**src/rtl/axis_width_upsizer_if.sv**
```systemverilog
// Stream bundle for the narrow-to-wide packer: narrow s_* input side and wide m_* output side.
// The slave modport is the packer's view; the master modport is the surrounding logic's view.
interface axis_width_upsizer_if #(
   parameter int IN_W  = 8,
   parameter int RATIO = 4
);
   logic [IN_W-1:0]       s_tdata;
   logic                  s_tvalid;
   logic                  s_tlast;
   logic                  s_tready;
   logic [IN_W*RATIO-1:0] m_tdata;
   logic [RATIO-1:0]      m_tkeep;
   logic                  m_tvalid;
   logic                  m_tlast;
   logic                  m_tready;

   modport slave (
      input  s_tdata, s_tvalid, s_tlast, m_tready,
      output s_tready, m_tdata, m_tkeep, m_tvalid, m_tlast
   );

   modport master (
      output s_tdata, s_tvalid, s_tlast, m_tready,
      input  s_tready, m_tdata, m_tkeep, m_tvalid, m_tlast
   );
endinterface

```
**src/rtl/axis_width_upsizer.sv**
```systemverilog
// Packs RATIO narrow beats into one wide word with lane keep, framing packets by a
// word counter (PKT_LEN) or an early s_tlast.
module axis_width_upsizer #(
   parameter int IN_W      = 8,
   parameter int RATIO     = 4,
   parameter int PKT_LEN   = 16,
   parameter int MSB_FIRST = 1
)(
   input  logic                 clk,
   input  logic                 rst_n,
   axis_width_upsizer_if.slave  bus,
   output logic [15:0]          o_pkt_cnt
);
   localparam int OUT_W = IN_W * RATIO;
   localparam int BW    = $clog2(RATIO);
   localparam int WW    = (PKT_LEN > 1) ? $clog2(PKT_LEN) : 1;

   logic [BW-1:0]    r_bcnt;
   logic [WW-1:0]    r_wcnt;
   logic [OUT_W-1:0] r_acc;
   logic [RATIO-1:0] r_acc_keep;
   logic [OUT_W-1:0] r_m_tdata;
   logic [RATIO-1:0] r_m_tkeep;
   logic             r_m_tvalid;
   logic             r_m_tlast;
   logic [15:0]      r_pkt_cnt;

   logic             w_s_tready;
   logic             w_s_fire;
   logic             w_m_fire;
   logic             w_done;
   logic             w_wlast;
   logic [BW-1:0]    w_lane;
   logic [OUT_W-1:0] w_acc_nxt;
   logic [RATIO-1:0] w_keep_nxt;

   // Ready depends only on registered output state and the downstream ready.
   assign w_s_tready = !r_m_tvalid || bus.m_tready;
   assign w_s_fire   = bus.s_tvalid && w_s_tready;
   assign w_m_fire   = r_m_tvalid && bus.m_tready;
   assign w_lane     = (MSB_FIRST != 0) ? (BW'(RATIO - 1) - r_bcnt) : r_bcnt;
   assign w_done     = w_s_fire && ((r_bcnt == BW'(RATIO - 1)) || bus.s_tlast);
   assign w_wlast    = (r_wcnt == WW'(PKT_LEN - 1)) || bus.s_tlast;

   always_comb begin
      w_acc_nxt  = r_acc;
      w_keep_nxt = r_acc_keep;
      for (int i = 0; i < RATIO; i++) begin
         if (w_lane == BW'(i)) begin
            w_acc_nxt[i*IN_W +: IN_W] = bus.s_tdata;
            w_keep_nxt[i]             = 1'b1;
         end
      end
   end

   always_ff @(posedge clk or negedge rst_n) begin
      if (!rst_n) begin
         r_bcnt     <= '0;
         r_wcnt     <= '0;
         r_acc      <= '0;
         r_acc_keep <= '0;
         r_m_tdata  <= '0;
         r_m_tkeep  <= '0;
         r_m_tvalid <= 1'b0;
         r_m_tlast  <= 1'b0;
         r_pkt_cnt  <= '0;
      end else begin
         if (w_m_fire) begin
            r_m_tvalid <= 1'b0;
            if (r_m_tlast) r_pkt_cnt <= r_pkt_cnt + 16'd1;
         end
         // A completing beat is only accepted when the output slot is free or draining,
         // so loading here never overwrites an untransferred word.
         if (w_done) begin
            r_m_tdata  <= w_acc_nxt;
            r_m_tkeep  <= w_keep_nxt;
            r_m_tlast  <= w_wlast;
            r_m_tvalid <= 1'b1;
            r_acc      <= '0;
            r_acc_keep <= '0;
            r_bcnt     <= '0;
            r_wcnt     <= w_wlast ? '0 : r_wcnt + WW'(1);
         end else if (w_s_fire) begin
            r_acc      <= w_acc_nxt;
            r_acc_keep <= w_keep_nxt;
            r_bcnt     <= r_bcnt + BW'(1);
         end
      end
   end

   assign bus.s_tready = w_s_tready;
   assign bus.m_tdata  = r_m_tdata;
   assign bus.m_tkeep  = r_m_tkeep;
   assign bus.m_tvalid = r_m_tvalid;
   assign bus.m_tlast  = r_m_tlast;
   assign o_pkt_cnt    = r_pkt_cnt;
endmodule

```
**src/flat_wrapper.sv**
```systemverilog
// flat-port wrapper written by rule: the top's interface ports become plain ports
module axis_width_upsizer_flat 
#(
   parameter int IN_W      = 8,
   parameter int RATIO     = 4,
   parameter int PKT_LEN   = 16,
   parameter int MSB_FIRST = 1
)
  (clk, rst_n, o_pkt_cnt, bus_s_tdata, bus_s_tvalid, bus_s_tlast, bus_m_tready, bus_s_tready, bus_m_tdata, bus_m_tkeep, bus_m_tvalid, bus_m_tlast);
  axis_width_upsizer_if #(.IN_W(IN_W), .RATIO(RATIO)) bus_i ();
  input  logic clk;
  input  logic rst_n;
  output logic [15:0] o_pkt_cnt;
  input wire logic [$bits(bus_i.s_tdata)-1:0] bus_s_tdata;
  input wire logic [$bits(bus_i.s_tvalid)-1:0] bus_s_tvalid;
  input wire logic [$bits(bus_i.s_tlast)-1:0] bus_s_tlast;
  input wire logic [$bits(bus_i.m_tready)-1:0] bus_m_tready;
  output wire logic [$bits(bus_i.s_tready)-1:0] bus_s_tready;
  output wire logic [$bits(bus_i.m_tdata)-1:0] bus_m_tdata;
  output wire logic [$bits(bus_i.m_tkeep)-1:0] bus_m_tkeep;
  output wire logic [$bits(bus_i.m_tvalid)-1:0] bus_m_tvalid;
  output wire logic [$bits(bus_i.m_tlast)-1:0] bus_m_tlast;
  assign bus_i.s_tdata = bus_s_tdata;
  assign bus_i.s_tvalid = bus_s_tvalid;
  assign bus_i.s_tlast = bus_s_tlast;
  assign bus_i.m_tready = bus_m_tready;
  assign bus_s_tready = bus_i.s_tready;
  assign bus_m_tdata = bus_i.m_tdata;
  assign bus_m_tkeep = bus_i.m_tkeep;
  assign bus_m_tvalid = bus_i.m_tvalid;
  assign bus_m_tlast = bus_i.m_tlast;
  axis_width_upsizer #(.IN_W(IN_W), .RATIO(RATIO), .PKT_LEN(PKT_LEN), .MSB_FIRST(MSB_FIRST)) u_core (.clk(clk), .rst_n(rst_n), .bus(bus_i), .o_pkt_cnt(o_pkt_cnt));
endmodule
```
**config.mk**
```make
export PLATFORM = ihp-sg13g2
export DESIGN_NAME = axis_width_upsizer_flat
export DESIGN_NICKNAME = d
export VERILOG_FILES = /design/src/rtl/axis_width_upsizer_if.sv /design/src/rtl/axis_width_upsizer.sv /design/src/flat_wrapper.sv
export SDC_FILE = /design/constraint.sdc
export NUM_CORES = 1
export LEC_CHECK = 0
export ABC_AREA = 1
export CAP_MARGIN = 10
export CORE_MARGIN = 20
export CORE_UTILIZATION = 50
export DETAILED_ROUTE_END_ITERATION = 10
export DONT_BUFFER_PORTS = 1
export GPL_TIMING_DRIVEN = 0
export PLACE_DENSITY = 0.68
export REMOVE_ABC_BUFFERS = 1
export SYNTH_ARGS = -nofsm -noshare
export SYNTH_HDL_FRONTEND = slang
export SYNTH_SLANG_ARGS = --single-unit
```
**constraint.sdc**
```tcl
create_clock -name clk -period 1.21 [get_ports clk]
set_input_delay 0.1815 -clock clk [delete_from_list [all_inputs] [get_ports clk]]
set_output_delay 0.1815 -clock clk [all_outputs]
set_load 0.05 [all_outputs]
```
==> results of run 1 <==
==> area by class of cell <==
cell class / instances / area share [%]
inverters: 52 / 3.260
multi-input cells: 246 / 28.77
flip-flops and latches: 96 / 49.32
repair buffers: 71 / 14.56
clock buffers: 17 / 4.094
==> state kept, by name (all words and copies together) (netlist names) <==
register	count
u_core.bus.m_tdata	32
u_core.r_acc	32
u_core.o_pkt_cnt	16
u_core.bus.m_tkeep	4
u_core.r_acc_keep	4
u_core.r_wcnt	4
u_core.r_bcnt	2
u_core.bus.m_tlast	1
u_core.bus.m_tvalid	1
==> power by group through the flow <==
stage	sequential, mW	clock, mW	combinational, mW
after global routing	7.26	1.91	2.55
after global placement	7.18	0	1.48
after floorplan	7.00	0	1.21
after detailed placement	7.19	0	1.61
final	7.16	1.74	2.33
after CTS	7.19	1.78	2.01
==> per-layer routing <==
metal	track usage [%]	up-vias	wire length (um)
Metal1	-	1555	-
Metal3	11.52	26	6186
Metal5	0	-	0
Metal4	0	0	77
Metal2	18.27	1378	7909
==> worst max-delay path: cells and delay by family (launching register included) <==
| family | cells | cell delay (ns) |
|---|---|---|
| xor gates and xnor gates | 1 | 0.12 |
| and+or+nand+nor | 7 | 0.72 |
| buffers and inverters | 1 | 0.11 |
| DFF | 1 | 0.29 |
==> per-stage QoR <==
stage          hold WS [ns]  total power [mW]  std cells  worst slack (ns)
2_1_floorplan        0.2585             8.211        394           -0.8433
3_3_place_gp         0.2673             8.663        394            -1.461
3_5_place_dp         0.2741             8.803        421           -0.8748
4_1_cts            0.008904             10.98        475           -0.2024
5_1_grt           0.0007782             11.71        482           -0.2736
6_report           -0.03817             11.22        482           -0.1450
==> cell usage in the layout (no fill, tap or decap), types with 2 or more instances in the layout <==
master and instances:
buf_1 18, nor3_2 5, buf_2 12, a21oi_1 11, xnor2_1 10, nor2b_1 2
inv_4 3, nand2_2 40, nor2b_2 3, dfrbpq_2 10, o21ai_1 61, a21oi_2 12
dlygate4sd3_1 7, buf_4 6, dfrbpq_1 86, nand3_1 6, nor2_2 8, inv_1 48
mux2_1 34, buf_16 13, xor2_1 3, nand2_1 32, buf_8 32, nor2_1 13
==> how the worst max path moves through the flow <==
stage	start	to	slack, ns	cells after the start
after global routing	u_core.o_pkt_cnt[1]	u_core.o_pkt_cnt[15]	-0.27	9
after floorplan	u_core.bus.m_tvalid	u_core.bus.m_tlast	-0.84	6
final	u_core.o_pkt_cnt[1]	u_core.o_pkt_cnt[15]	-0.14	9
after CTS	u_core.o_pkt_cnt[2]	u_core.o_pkt_cnt[15]	-0.20	9
after detailed placement	u_core.bus.m_tvalid	u_core.r_wcnt[1]	-0.87	9
after global placement	u_core.bus.m_tvalid	u_core.bus.m_tlast	-1.46	6
==> synthesized netlist by cell type (all sizes together) <==
cell / number / area share, %
xnor2: 10 / 1.9
nor4: 1 / 0.29
nand4: 1 / 0.14
o21ai: 61 / 7.3
nor2b: 5 / 0.64
nor2: 21 / 2.0
xor2: 3 / 0.57
a21o: 1 / 0.17
dfrbpq: 96 / 62
buf: 15 / 1.6
a21oi: 23 / 2.8
inv: 52 / 3.8
mux2: 34 / 8.1
nand2: 72 / 7.0
nand3: 6 / 0.71
nand2b: 2 / 0.24
nor3: 5 / 0.88
a22oi: 1 / 0.14
==> kinds of logic after synthesis <==
kind of cell              count (synthesis)  share of synthesized area (%)
AOI/OAI and AO/OA                        86                          10.38
xor gates and xnor gates                 13                          2.477
buffers and inverters                    67                          5.406
DFF                                      96                          61.73
muxes                                    34                          8.097
and+or+nand+nor                         113                          11.91
==> timing repair <==
action	CTS	global route
endpoints found under the hold margin	11	7
setup buffers	36	16
pin swaps	10	15
endpoints found under the setup margin	94	94
gates resized for setup	114	73
hold buffers	4	3
==> impl_metrics.toml, run 1 <==
[run_status]
outcome = "complete, but fails checks"
violations = "hold timing, fanout limit, setup timing"

[global_routing]
grt_pass1_vias = 3128
grt_antenna_before_repair = 0
grt_max_degree = 88
grtUsageTotal_pct = 7.254
grt_pass1_wl_mm = 21.30
overflow = 0

[clocking]
cts_tree = "built"
clock_sinks = 96
cts_htree_levels = 4
clk_pin_slew_ns = 0.03
numCtsBuffers = 17
root_buffer = "buf_4"
clk_path_buf_depth = 2
clk_latency_ns = 0.34

[logic_synthesis]
ys.warnings.count = 1
ys_types = 26
avgSynthCellArea_um2 = 18.63
ys_seq_area_share_pct = 61.73
synth-seq-cells = 96
syn_area_um2 = 7619
synthCells = 409

[die]
taps = 0
start_util_pct = 52.91
chipWidth_um = 163.4
die_area_um2 = 26710
io_pins = 68
die_h_um = 163.4
rows = 31
core_area_um2 = 14400

[final_layout]
antenna_cells = 0
utilization_pct = 66.48
fin_area_um2 = 9573
area_delta_synth_final_pct = 25.65
fillerInstances = 656
multi_input_area_um2 = 2754
drive_above_1_share_pct = 30.50
fin_nets = 497
regArea_um2 = 4721

[drt]
ant_nets = 0
drt_iter0_drc = 139
wl_mm = 14.17
drtPass1Iterations = 4
viasPerCell = 6.139
post_drt_wl_per_cell_um = 29.40
drc = 0
vias = 2959

[setup_path]
rrSetupSlack_ns = -0.14
slowest_stage = "dfrbpq_2"
reg2regPathDepth = 9
cp_data_arrival_time_ns = 1.57
cp_cell_sequence = "nand2_2 > nor2_2 > nand4_1 > nor3_2 > nand3_1 > buf_2 > nor3_2 > nand3_1 > xnor2_1"
end_kind = "register"
critPathKind = "reg2reg"
cp-start-kind = "register"
crit_fanout = 5
r2r_start = "u_core.o_pkt_cnt[1]"
r2r_end = "u_core.o_pkt_cnt[15]"
cp.required_ns = 1.42
max_stage_delay_ns = 0.29

[timing]
period_needed_ns = 1.355
grt_setup_unrepaired = "true"
hold_viol = 31
worst_clock_skew_ns = 0.002953
period_share_pct = 112.0
drv_slew = 0
tns_ns = -1.906
tightest_slew_ns = 0.2927
finalSetupViolations = 59
fmax_mhz = 738.0
setup_ws_ns = -0.1450
drv_fanout = 1
max-slew-margin-rel_pct = 88.33
timing.hold.ws_ns = -0.03817

[min_path]
hp-class = "in2async"

[power]
ir_drop_uv = 19210
pwr-share-seq_pct = 63.8
clockPowerShare_pct = 15.5
switching_share_pct = 29.57
comb_power_share_pct = 20.8
power.internal_mw = 7.904
p_leak_nw = 384.7
power_density_nw_per_um2 = 1172
switchingPower_mw = 3.318

[flow_run]
cap_viol_max_count = 0

[placement]
place_hpwl_mm = 9.278
placed_area_um2 = 7691
port_buffers = 0
gp_congestion = 0.4825
Note: power is estimated with default switching activity, not from simulation.
==> run 2: changes to the inputs <==
--- a/config.mk
+++ b/config.mk
@@ -8,11 +8,12 @@
 export ABC_AREA = 1
 export CAP_MARGIN = 10
 export CORE_MARGIN = 20
-export CORE_UTILIZATION = 50
+export CORE_UTILIZATION = 61
 export DETAILED_ROUTE_END_ITERATION = 10
 export DONT_BUFFER_PORTS = 1
 export GPL_TIMING_DRIVEN = 0
-export PLACE_DENSITY = 0.68
+export MAX_ROUTING_LAYER = Metal4
+export PLACE_DENSITY_LB_ADDON = 0.08
 export REMOVE_ABC_BUFFERS = 1
 export SYNTH_ARGS = -nofsm -noshare
 export SYNTH_HDL_FRONTEND = slang
==> run 2 against run 1 <==
- clock power is essentially flat
- flip-flop and latch count unchanged
- sequential power hardly changed
- cell count shrank 1.2%
- power shrank 0.41%
- routed wire length rose by 0.11%
- the run still ends with hold timing, fanout limit, setup timing unresolved
- non-clock buffer count shrank 6
- highest routed layer unchanged
- final area decreased by 2.1%
- core utilization increased by 13 points
- worst setup slack gained 0.066 ns
- sequential share of layout area is 0.97 points higher
==> impl_metrics.toml, run 2 (synthesis gave the netlist of run 1 again) <==
[timing]
worst_clock_skew_ns = 0.002798
drv_fanout = 1
drv_slew = 0
max-slew-margin-rel_pct = 88.39
hold_viol = 56
finalSetupViolations = 29
grt_setup_unrepaired = "true"
period_share_pct = 106.6
timing.hold.ws_ns = -0.04096
setup_ws_ns = -0.07937
period_needed_ns = 1.289
fmax_mhz = 775.6
tightest_slew_ns = 0.2911

[drt]
metal3_length_mm = 5.902
wl_mm = 14.19
vias = 3025
viasPerCell = 6.355
wl_metal2_mm = 7.865
drc = 0
drt_iter0_drc = 162
post_drt_wl_per_cell_um = 29.81
drtPass1Iterations = 4
wl_metal4_um = 420
ant_nets = 0

[clocking]
clk_path_buf_depth = 2
cts_tree = "built"
clk_latency_ns = 0.33
clk_pin_slew_ns = 0.03
root_buffer = "buf_4"
numCtsBuffers = 17
cts_htree_levels = 4
clock_sinks = 96

[placement]
place_hpwl_mm = 9.031
port_buffers = 0
gp_congestion = 0.6338
placed_area_um2 = 7691
dp.cells = 421

[run_status]
outcome = "complete, but fails checks"
violations = "hold timing, fanout limit, setup timing"

[final_layout]
multi_input_area_um2 = 2718
finalNonFillerCells = 476
fin_area_um2 = 9373
layout_common_cells = "90 x dfrbpq_1, 61 x o21ai_1, 46 x inv_1"
antenna_cells = 0
layout_commonest_cell = "dfrbpq_1"
regArea_um2 = 4714
drive_above_1_share_pct = 26.89
fillerInstances = 428
fin_nets = 491
area_delta_synth_final_pct = 23.03

[setup_path]
slowest_stage = "dfrbpq_2"
r2r_start = "u_core.o_pkt_cnt[0]"
cp_cell_sequence = "nand2_2 > nor2_2 > nand4_1 > nor3_2 > nand3_1 > buf_4 > nor3_2 > nand3_1 > xnor2_1"
crit_fanout = 4
max_stage_delay_ns = 0.28
crit_path_start = "u_core.o_pkt_cnt[0]"
cp-start-kind = "register"
cp.required_ns = 1.42
rrSetupSlack_ns = -0.08
critPathKind = "reg2reg"
end_kind = "register"
cp_data_arrival_time_ns = 1.50

[die]
die_area_um2 = 23030
chipWidth_um = 151.8
core_area_um2 = 11790
io_pins = 68
start_util_pct = 64.64
taps = 0
rows = 28
die_h_um = 151.8

[global_routing]
overflow = 0
grt_antenna_before_repair = 0
grt_pass1_wl_mm = 21.07
grtUsageTotal_pct = 11.25
grt_pass1_vias = 3108
grt_max_degree = 60

[power]
ir_drop_uv = 13940
p_leak_nw = 234.3
power_density_nw_per_um2 = 1192
power_mw = 11.18

[flow_run]
cap_viol_max_count = 0

[min_path]
hp-class = "in2async"
## run 2: through the flow
step	setup TNS [ns]	util, %	worst slack, ns	hold slack, ns
final	-0.8567	79.53	-0.07937	-0.04096
after global routing	-5.773	79.53	-0.2188	0.003343
after CTS	-13.39	76.63	-0.1978	0.004260
after detailed placement	-43.47	65.26	-0.7941	0.2731
after global placement	-89.61	63.59	-1.406	0.2674
after floorplan	-47.77	-	-0.8433	0.2585
## run 2: per-layer routing
metal	track usage, %	vias to the layer above	part of all wire (%)
Metal5	-	-	0
Metal4	0.05922	0	3.0
Metal3	12.30	75	42
Metal2	21.06	1406	55
Metal1	-	1544	-
## run 2: what timing repair did
item                                    4_1_cts  5_1_grt
setup buffers                                19       13
hold buffers                                  3        1
endpoints found under the hold margin        36        1
resized for setup                           121       32
endpoints found under the setup margin       93       92
pin swaps                                     6        7
## run 2: critical path, delay by kind of cell, from the launching register on
family                    cells  cell delay (ns)
DFF                           1             0.28
xor gates and xnor gates      1             0.10
buffers and inverters         1             0.11
and+or+nand+nor               7             0.66
## run 2: area by class of cell
type | count | area share, %
repair buffers | 65 | 13.20
flip-flops and latches | 96 | 50.29
clock buffers | 17 | 4.181
multi-input cells | 246 | 29.00
inverters | 52 | 3.329
## run 2: where the power goes
part	switching, mW	total, mW	internal (mW)
Clock	0.736	1.73	0.997
Combinational	1.18	2.27	1.09
Sequential	1.43	7.17	5.74
## run 2: path summary, 6_finish.rpt
path,to,depth (start not counted)
setup / recovery,u_core.o_pkt_cnt[15],9
hold / removal,u_core.bus.m_tdata[17],0
setup reg to reg,u_core.o_pkt_cnt[15],9
hold reg to reg,u_core.r_acc_keep[0],1
max in group asynchronous,u_core.bus.m_tdata[6],4
min in group clk,u_core.r_acc[27],4
==> run 3: changes to the inputs <==
--- a/config.mk
+++ b/config.mk
@@ -5,7 +5,6 @@
 export SDC_FILE = /design/constraint.sdc
 export NUM_CORES = 1
 export LEC_CHECK = 0
-export ABC_AREA = 1
 export CAP_MARGIN = 10
 export CORE_MARGIN = 20
 export CORE_UTILIZATION = 61
==> run 3 against run 2 <==
- the run still ends with hold timing, fanout limit, setup timing unresolved
- clock power about the same
- die area grew 3.0%
- sequential power down 12%
- global-route usage increased by 1.3 points
- first-iteration DRC count grew 43%
- highest routed layer unchanged
==> impl_metrics.toml, run 3 <==
[run_status]
outcome = "complete, but fails checks"
violations = "hold timing, fanout limit, setup timing"

[timing]
drv_fanout = 1
period_share_pct = 111.2
period_needed_ns = 1.346
timing.hold.ws_ns = -0.03069
tightest_slew_ns = 0.3104
hold_viol = 19
setup_ws_ns = -0.1356
max-slew-margin-rel_pct = 87.62
tns_ns = -2.730
fmax_mhz = 743.2
grt_setup_unrepaired = "true"
worst_clock_skew_ns = 0.003404
finalSetupViolations = 52
drv_slew = 0

[drt]
wl_metal4_um = 762
drc = 0
wl_metal2_mm = 8.031
ant_nets = 0
viasPerCell = 6.832
metal3_length_mm = 7.253
post_drt_wl_per_cell_um = 32.09
drtPass1Iterations = 4
drt_iter0_drc = 232
vias = 3416
wl_mm = 16.05
topRoutingLayerUsed = "Metal4"

[logic_synthesis]
yosys.area.top_type = "dfrbpq_1"
ys_seq_area_share_pct = 59.29
synthCells = 430
synth_top_area_share_pct = 59.29
synth-seq-cells = 96
ys_types = 28
avgSynthCellArea_um2 = 18.45
synth.top_cells.by_area = "dfrbpq_1 59%, o21ai_1 6.2%, a21oi_1 4.7%"
syn_area_um2 = 7933
ys.flop_type = "dfrbpq_1"
synth_most_common_cell = "dfrbpq_1"
synth_common_cells = "96 x dfrbpq_1, 54 x o21ai_1, 42 x nand2_1"
ys.warnings.count = 1

[final_layout]
area_delta_synth_final_pct = 18.25
drive_above_1_share_pct = 16.60
fin_nets = 515
regArea_um2 = 4721
layout_commonest_cell = "dfrbpq_1"
fin_area_um2 = 9380
antenna_cells = 0
fillerInstances = 496
layout_common_cells = "86 x dfrbpq_1, 54 x o21ai_1, 41 x a21oi_1"
multi_input_area_um2 = 3023

[setup_path]
crit_fanout = 8
r2r_start = "u_core.bus.m_tvalid"
r2r_end = "u_core.bus.m_tdata[12]"
cp.required_ns = 1.40
end_kind = "register"
rrSetupSlack_ns = -0.14
cp_data_arrival_time_ns = 1.54
cp-start-kind = "register"
crit_path_start = "u_core.bus.m_tvalid"
reg2regPathDepth = 10
critPathKind = "reg2reg"

[global_routing]
grt_pass1_wl_mm = 23.99
grt_pass1_vias = 3482
grt_antenna_before_repair = 0
grtUsageTotal_pct = 12.54
overflow = 0
grt_max_degree = 69

[placement]
placed_area_um2 = 7983
port_buffers = 0
pre_cts_slack_ns = -0.9407
gp_congestion = 0.6348
place_hpwl_mm = 9.904

[die]
chipWidth_um = 154.0
die_area_um2 = 23730
rows = 29
start_util_pct = 63.61
taps = 0
core_area_um2 = 12470
io_pins = 68
die_h_um = 154.0

[clocking]
cts_tree = "built"
clk_pin_slew_ns = 0.03
clk_path_buf_depth = 2
clock_sinks = 96
root_buffer = "buf_4"
numCtsBuffers = 17
clk_latency_ns = 0.33
cts_htree_levels = 4

[power]
p_leak_nw = 267.6
power_density_nw_per_um2 = 996.5
ir_drop_uv = 8588
power_mw = 9.348

[min_path]
hp-class = "in2async"

[flow_run]
cap_viol_max_count = 0
==> run 3: what timing repair did <==
item,CTS,global route
pin swaps,10,9
hold endpoints to repair,56,8
setup buffers,12,14
resized for setup,85,19
hold buffers,13,4
setup endpoints to repair,91,79
cloned,0,0
==> run 3: critical path, stage by stage, from the launching register on <==
cell	delay, ns
dfrbpq_2	0.29
nor2b_2	0.19
inv_4	0.10
buf_8	0.10
nand3b_1	0.07
buf_2	0.11
buf_8	0.08
buf_16	0.07
buf_16	0.07
nand2_2	0.05
o21ai_1	0.07
==> run 3: worst max-delay path by stage <==
stage / end / slack, ns / cells past startpoint
2_1_floorplan: u_core.r_wcnt[3] / -1.73 / 5
3_3_place_gp: u_core.r_wcnt[3] / -2.62 / 5
3_5_place_dp: u_core.bus.m_tdata[3] / -0.94 / 11
4_1_cts: u_core.bus.m_tdata[12] / -0.07 / 9
5_1_grt: u_core.bus.m_tdata[12] / -0.18 / 10
6_report: u_core.bus.m_tdata[12] / -0.14 / 10
==> run 3: power breakdown <==
group          internal, mW  total [mW]  switching (mW)
logic                 0.667        1.26           0.594
clock network         0.996        1.76           0.761
registers              5.25        6.33            1.08
total                  6.92        9.35            2.43
==> run 3: area by class of cell <==
class / count / area share (%)
clock buffers: 17 / 4.178
flip-flops and latches: 96 / 50.33
repair buffers: 81 / 12.51
multi-input cells: 294 / 32.22
inverters: 12 / 0.7544
==> run 3: per-stage QoR <==
stage               std cells  utilization (%)
floorplan                 402                -
global placement          402            61.81
detailed placement        440            64.02
CTS                       479            72.97
global route              500            75.22
finish                    500            75.22
==> run 3: cells by family after synthesis <==
family,count (synthesis),synth area share (%)
AO/OA/AOI/OAI,117,14.18
XOR/XNOR,16,2.928
buffers and inverters,40,3.660
flip-flops,96,59.29
multiplexers,16,3.660
AND/OR/NAND/NOR,145,16.29
==> run 3: layer usage <==
| metal | track usage (%) | vias to the layer above |
|---|---|---|
| Metal5 | - | - |
| Metal1 | - | 1703 |
| Metal4 | 0.1549 | 0 |
| Metal3 | 14.71 | 115 |
| Metal2 | 22.05 | 1598 |
